$ cat config.mk
export PLATFORM = asap7
export DESIGN_NAME = if_fetch_ctrl
export DESIGN_NICKNAME = d
export VERILOG_FILES = /design/src/rtl/if_pkg.sv /design/src/rtl/if_pc_next.sv /design/src/rtl/if_fetch_ctrl.sv
export SDC_FILE = /design/constraint.sdc
export NUM_CORES = 1
export LEC_CHECK = 0
export BUFFER_PORTS_ARGS = -buffer_cell BUFx2_ASAP7_75t_R
export CORE_MARGIN = 1.2
export CORE_UTILIZATION = 27
export CORNER = TC
export DETAILED_ROUTE_END_ITERATION = 16
export GPL_TIMING_DRIVEN = 0
export PLACE_DENSITY_LB_ADDON = 0.3
export SYNTH_ARGS = -nofsm -noshare
export SYNTH_HDL_FRONTEND = slang
export SYNTH_SLANG_ARGS = --single-unit
$ cat constraint.sdc
# times in ps, capacitances in fF
create_clock -name clk -period 520 [get_ports clk]
set_input_delay 104 -clock clk [delete_from_list [all_inputs] [get_ports clk]]
set_output_delay 104 -clock clk [all_outputs]
set_load 5 [all_outputs]
$ cat src/rtl/if_pkg.sv
// Shared types and defaults for the instruction-fetch controller.
package if_pkg;

  localparam int unsigned AW_DEF       = 9;
  localparam int unsigned DW_DEF       = 32;
  localparam int unsigned RESET_PC_DEF = 0;
  localparam logic [15:0] COUNT_MAX    = 16'hFFFF;

  typedef enum logic [1:0] {
    ST_IDLE  = 2'd0,
    ST_FETCH = 2'd1,
    ST_HALT  = 2'd2
  } fetch_state_t;

  typedef enum logic [1:0] {
    PC_HOLD    = 2'd0,
    PC_INCR    = 2'd1,
    PC_BRANCH  = 2'd2,
    PC_RESTART = 2'd3
  } pc_sel_t;

  function automatic logic [15:0] sat_inc16(input logic [15:0] value);
    logic [15:0] result;
    if (value == COUNT_MAX) begin
      result = COUNT_MAX;
    end else begin
      result = value + 16'd1;
    end
    return result;
  endfunction

endpackage

$ cat src/rtl/if_pc_next.sv
// Combinational next-PC selector: hold, increment (wraps modulo 2^AW), branch or restart.
module if_pc_next
  import if_pkg::*;
#(
  parameter int unsigned AW       = AW_DEF,
  parameter int unsigned RESET_PC = RESET_PC_DEF
) (
  input  pc_sel_t          sel,
  input  logic [AW-1:0]    pc,
  input  logic [AW-1:0]    branch_target,
  output logic [AW-1:0]    pc_next
);

  localparam logic [AW-1:0] PC_ONE   = {{(AW-1){1'b0}}, 1'b1};
  localparam logic [AW-1:0] PC_RESET = RESET_PC[AW-1:0];

  // Select the PC value for the next cycle.
  always_comb begin
    pc_next = pc;
    case (sel)
      PC_HOLD:    pc_next = pc;
      PC_INCR:    pc_next = pc + PC_ONE;
      PC_BRANCH:  pc_next = branch_target;
      PC_RESTART: pc_next = PC_RESET;
      default:    pc_next = pc;
    endcase
  end

endmodule

$ cat src/rtl/if_fetch_ctrl.sv
// Instruction-fetch controller: IDLE/FETCH/HALT FSM driving a combinational instruction memory.
// Optional macro IF_FETCH_BOUND_CHECK_EN halts fetching once PC leaves 0..PROG_LEN-1.
module if_fetch_ctrl
  import if_pkg::*;
#(
  parameter int unsigned AW       = AW_DEF,
  parameter int unsigned DW       = DW_DEF,
  parameter int unsigned PROG_LEN = 45,
  parameter int unsigned RESET_PC = RESET_PC_DEF
) (
  input  logic          clk,
  input  logic          reset,
  input  logic          start,
  input  logic          stall,
  input  logic          branch_valid,
  input  logic [AW-1:0] branch_target,
  output logic [AW-1:0] mem_addr,
  input  logic [DW-1:0] mem_instr,
  output logic          if_valid,
  output logic [DW-1:0] if_instr,
  output logic [AW-1:0] if_pc,
  output logic          halted,
  output logic [15:0]   fetch_count
);

  localparam logic [AW-1:0] PC_RESET = RESET_PC[AW-1:0];

`ifdef IF_FETCH_BOUND_CHECK_EN
  localparam logic BOUND_EN = 1'b1;
`else
  localparam logic BOUND_EN = 1'b0;
`endif

  fetch_state_t  state;
  fetch_state_t  state_next;
  pc_sel_t       pc_sel;
  logic [AW-1:0] pc;
  logic [AW-1:0] pc_next;
  logic [31:0]   pc_ext;
  logic          out_of_range;
  logic          do_fetch;
  logic          do_flush;
  logic          do_restart;
  logic          do_halt;

  assign mem_addr     = pc;
  assign pc_ext       = 32'(pc);
  assign out_of_range = BOUND_EN & (pc_ext >= PROG_LEN);

  if_pc_next #(
    .AW       (AW),
    .RESET_PC (RESET_PC)
  ) u_pc_next (
    .sel           (pc_sel),
    .pc            (pc),
    .branch_target (branch_target),
    .pc_next       (pc_next)
  );

  // Next-state and per-cycle action decode.
  always_comb begin
    state_next = state;
    pc_sel     = PC_HOLD;
    do_fetch   = 1'b0;
    do_flush   = 1'b0;
    do_restart = 1'b0;
    do_halt    = 1'b0;
    case (state)
      ST_IDLE, ST_HALT: begin
        if (start) begin
          state_next = ST_FETCH;
          pc_sel     = PC_RESTART;
          do_restart = 1'b1;
        end else begin
          state_next = state;
        end
      end
      ST_FETCH: begin
        // A redirect wins over stall so the flush is never lost.
        if (branch_valid) begin
          pc_sel   = PC_BRANCH;
          do_flush = 1'b1;
        end else if (stall) begin
          pc_sel = PC_HOLD;
        end else if (out_of_range) begin
          state_next = ST_HALT;
          do_halt    = 1'b1;
        end else begin
          pc_sel   = PC_INCR;
          do_fetch = 1'b1;
        end
      end
      default: begin
        state_next = ST_IDLE;
        pc_sel     = PC_RESTART;
      end
    endcase
  end

  // State, PC and fetch-output registers.
  always_ff @(posedge clk) begin
    if (reset) begin
      state       <= ST_IDLE;
      pc          <= PC_RESET;
      if_valid    <= 1'b0;
      if_instr    <= {DW{1'b0}};
      if_pc       <= {AW{1'b0}};
      halted      <= 1'b0;
      fetch_count <= 16'd0;
    end else begin
      state <= state_next;
      pc    <= pc_next;
      if (do_restart) begin
        if_valid    <= 1'b0;
        halted      <= 1'b0;
        fetch_count <= 16'd0;
      end else if (do_halt) begin
        if_valid <= 1'b0;
        halted   <= 1'b1;
      end else if (do_flush) begin
        if_valid <= 1'b0;
      end else if (do_fetch) begin
        if_instr    <= mem_instr;
        if_pc       <= pc;
        if_valid    <= 1'b1;
        fetch_count <= sat_inc16(fetch_count);
      end
    end
  end

endmodule

==> results.sh <==
export IMPL_setup_viol=0
export IMPL_grt_usage=0.05836
export IMPL_cts_resized_gates=0
export IMPL_slew_viol_final=0
export IMPL_grt_util_m4=0.02681
export IMPL_dr_total_vias=3593
export IMPL_synth_commonest_cells="73 x INVx1, 68 x DFFHQNx1, 44 x OA211x2"
export IMPL_dieArea_um2=235.8
export IMPL_cts_buffers=9
export IMPL_cap_violations=0
export IMPL_fmax_mhz=3345
export IMPL_finClkSkew_ps=3.644
export IMPL_synthFlopType="DFFHQNx1"
export IMPL_utilization=0.3534
export IMPL_slew_headroom=0.7917
export IMPL_finalSetupTns_ps=0
export IMPL_initial_core_util=0.2768
export IMPL_worst_pin_slew_ps=66.64
export IMPL_grt_pass1_vias=3423
export IMPL_status="finished, final reports clean"
export IMPL_htreeDepth=3
export IMPL_area_delta_synth_final_pct=27.69
export IMPL_dp_hpwl_um=870.5
export IMPL_clock_sinks=68
export IMPL_yosys_area_top_type="DFFHQNx1"
export IMPL_power_density_nw_per_um2=5550
export IMPL_via_per_inst=6.206
export IMPL_dr_pass1_iters=3
export IMPL_clock_latency_ps=62
export IMPL_die_w_um=15.36
export IMPL_synth_top_area_share=0.4374
export IMPL_clock_tree_root_cell="BUFx4"
export IMPL_wl_um=1129
export IMPL_die_height_um=15.36
export IMPL_grt_max_degree=11
export IMPL_hold_viol=0
export IMPL_m3_usage=0.09931
export IMPL_p_leak_nw=57.65
export IMPL_yosysMostFrequentCell="INVx1"
export IMPL_hp_class="primary input to flop"
export IMPL_busiest_layer="M2"
export IMPL_finalPower_uw=321.2
export IMPL_cts_max_path_buffers=2
export IMPL_drc=0
export IMPL_cts_hold_buf=0
export IMPL_core_area_um2=163.8
export IMPL_nNetsFinal=528
export IMPL_ant_nets=0
export IMPL_n_fill_cell=823
export IMPL_cp_arrival_ps=195
export IMPL_yosys_warnings=1
export IMPL_grt_pass1_wl_um=1715
export IMPL_ioPinCount=114
export IMPL_syn_area_um2=45.33
export IMPL_crit_type="flop to output port"
export IMPL_drt_iter0_drc=72
export IMPL_clk_pin_slew_ps=22
export IMPL_synth_ff_latch_count=68
export IMPL_synth_nets=406
export IMPL_synth_cell_types=30
export IMPL_place_port_buffers=111
export IMPL_fp_row_count=47
export IMPL_cts_tree="built"
export IMPL_crit_required_ps=416
export IMPL_grt_setup_unrepaired="no"
export IMPL_min_period_ps=298.9
export IMPL_ys_seq_area_frac=0.4374
export IMPL_wl_per_cell_um=1.950
export IMPL_async_flop_share=0
export IMPL_gp_congestion=0.5421
export IMPL_crit_fanout=8
export IMPL_peakVddDrop_mv=1.302
export IMPL_drive_gt1_frac=0.5505
export IMPL_syn_area_per_cell_um2=0.1259
export IMPL_cp_end_kind="output port"
export IMPL_synth_cells=360
export IMPL_worstSetupStartpointType="flop"
export IMPL_grt_use_m2=0.1339
export IMPL_diodes=0
export IMPL_period_share=0.5749
export IMPL_synth_area_top_cells="DFFHQNx1 44%, OA211x2 11%, OR2x2 7.1%"
export IMPL_hold_slack_ps=53.66
export IMPL_postCtsSetupBuffers=0
export IMPL_grt_overflow=0
through the flow:
| step | instances | worst slack (ps) | area, um2 |
|---|---|---|---|
| detailed placement | 565 | 204.3 | 56.16 |
| floorplan | 360 | 227.4 | 45.33 |
| CTS | 579 | 217.2 | 57.88 |
| global placement | 565 | 205.7 | 56.16 |
| global route | 579 | 210.9 | 57.88 |
| finish | 579 | 221.1 | 57.88 |
layout by cell type, fill, tap and decap left out, types with 4 or more instances in the layout:
cell      instances
OR2x2            37
OR4x1             4
XNOR2x2           4
INVx1            73
AO32x1            6
NAND2x1          11
NOR2x1            4
OR3x1            11
AND2x2            8
AND3x1            8
BUFx2           133
DFFHQNx1         68
BUFx4             9
OAI21x1           6
BUFx3             4
AOI21x1           4
OA21x2           23
OA211x2          44
flip-flops by register name, indices dropped and copies added (netlist names):
name	cells
mem_addr	9
if_valid	1
if_pc	9
fetch_count	16
if_instr	32
state	1
layout make-up:
cell class / count / area, um2 / area share
Multi-Input combinational cell: 193 / 20.38 / 0.3521
Sequential cell: 68 / 19.83 / 0.3426
Timing Repair Buffer: 111 / 8.092 / 0.1398
Inverter: 73 / 3.193 / 0.05516
Tap cell: 94 / 2.741 / 0.04736
Buffer: 25 / 1.881 / 0.03249
Clock buffer: 14 / 1.720 / 0.02972
Tie cell: 1 / 0.04374 / 0.0007557
power breakdown:
| group | switching, mW | internal (mW) | total (mW) |
|---|---|---|---|
| registers | 0.00214 | 0.161 | 0.163 |
| clock network | 0.0527 | 0.0605 | 0.113 |
| logic | 0.0255 | 0.0194 | 0.0449 |
| total | 0.0803 | 0.241 | 0.321 |
cell families after synthesis:
family,share of synthesized area
AND/OR/NAND/NOR,0.1891
buffers and inverters,0.1119
XOR/XNOR,0.02187
other,0.0009649
flip-flops,0.4374
AO/OA/AOI/OAI,0.2387
metal layers:
| metal | vias up | routed length, um |
|---|---|---|
| M5 | 0 | 65 |
| M6 | 0 | 0 |
| M4 | 64 | 121 |
| M1 | 1430 | - |
| M2 | 1896 | 473 |
| M3 | 203 | 469 |
| M7 | - | 0 |
critical path, cell delays in order (launching register included):
cell	delay, ps
DFFHQNx1	52
BUFx2	33
INVx1	16
BUFx2	31
path summary, 6_finish.rpt:
check / from / endpoint / slack (ps) / cells past startpoint
setup / recovery: mem_addr[5] / mem_addr[5] / 221 / 3
hold / removal: reset / if_pc[8] / 54 / 2
setup reg to reg: fetch_count[3] / fetch_count[12] / 257 / 5
hold reg to reg: mem_addr[8] / mem_addr[8] / 60 / 1
Power figures use the tool's default switching activity.
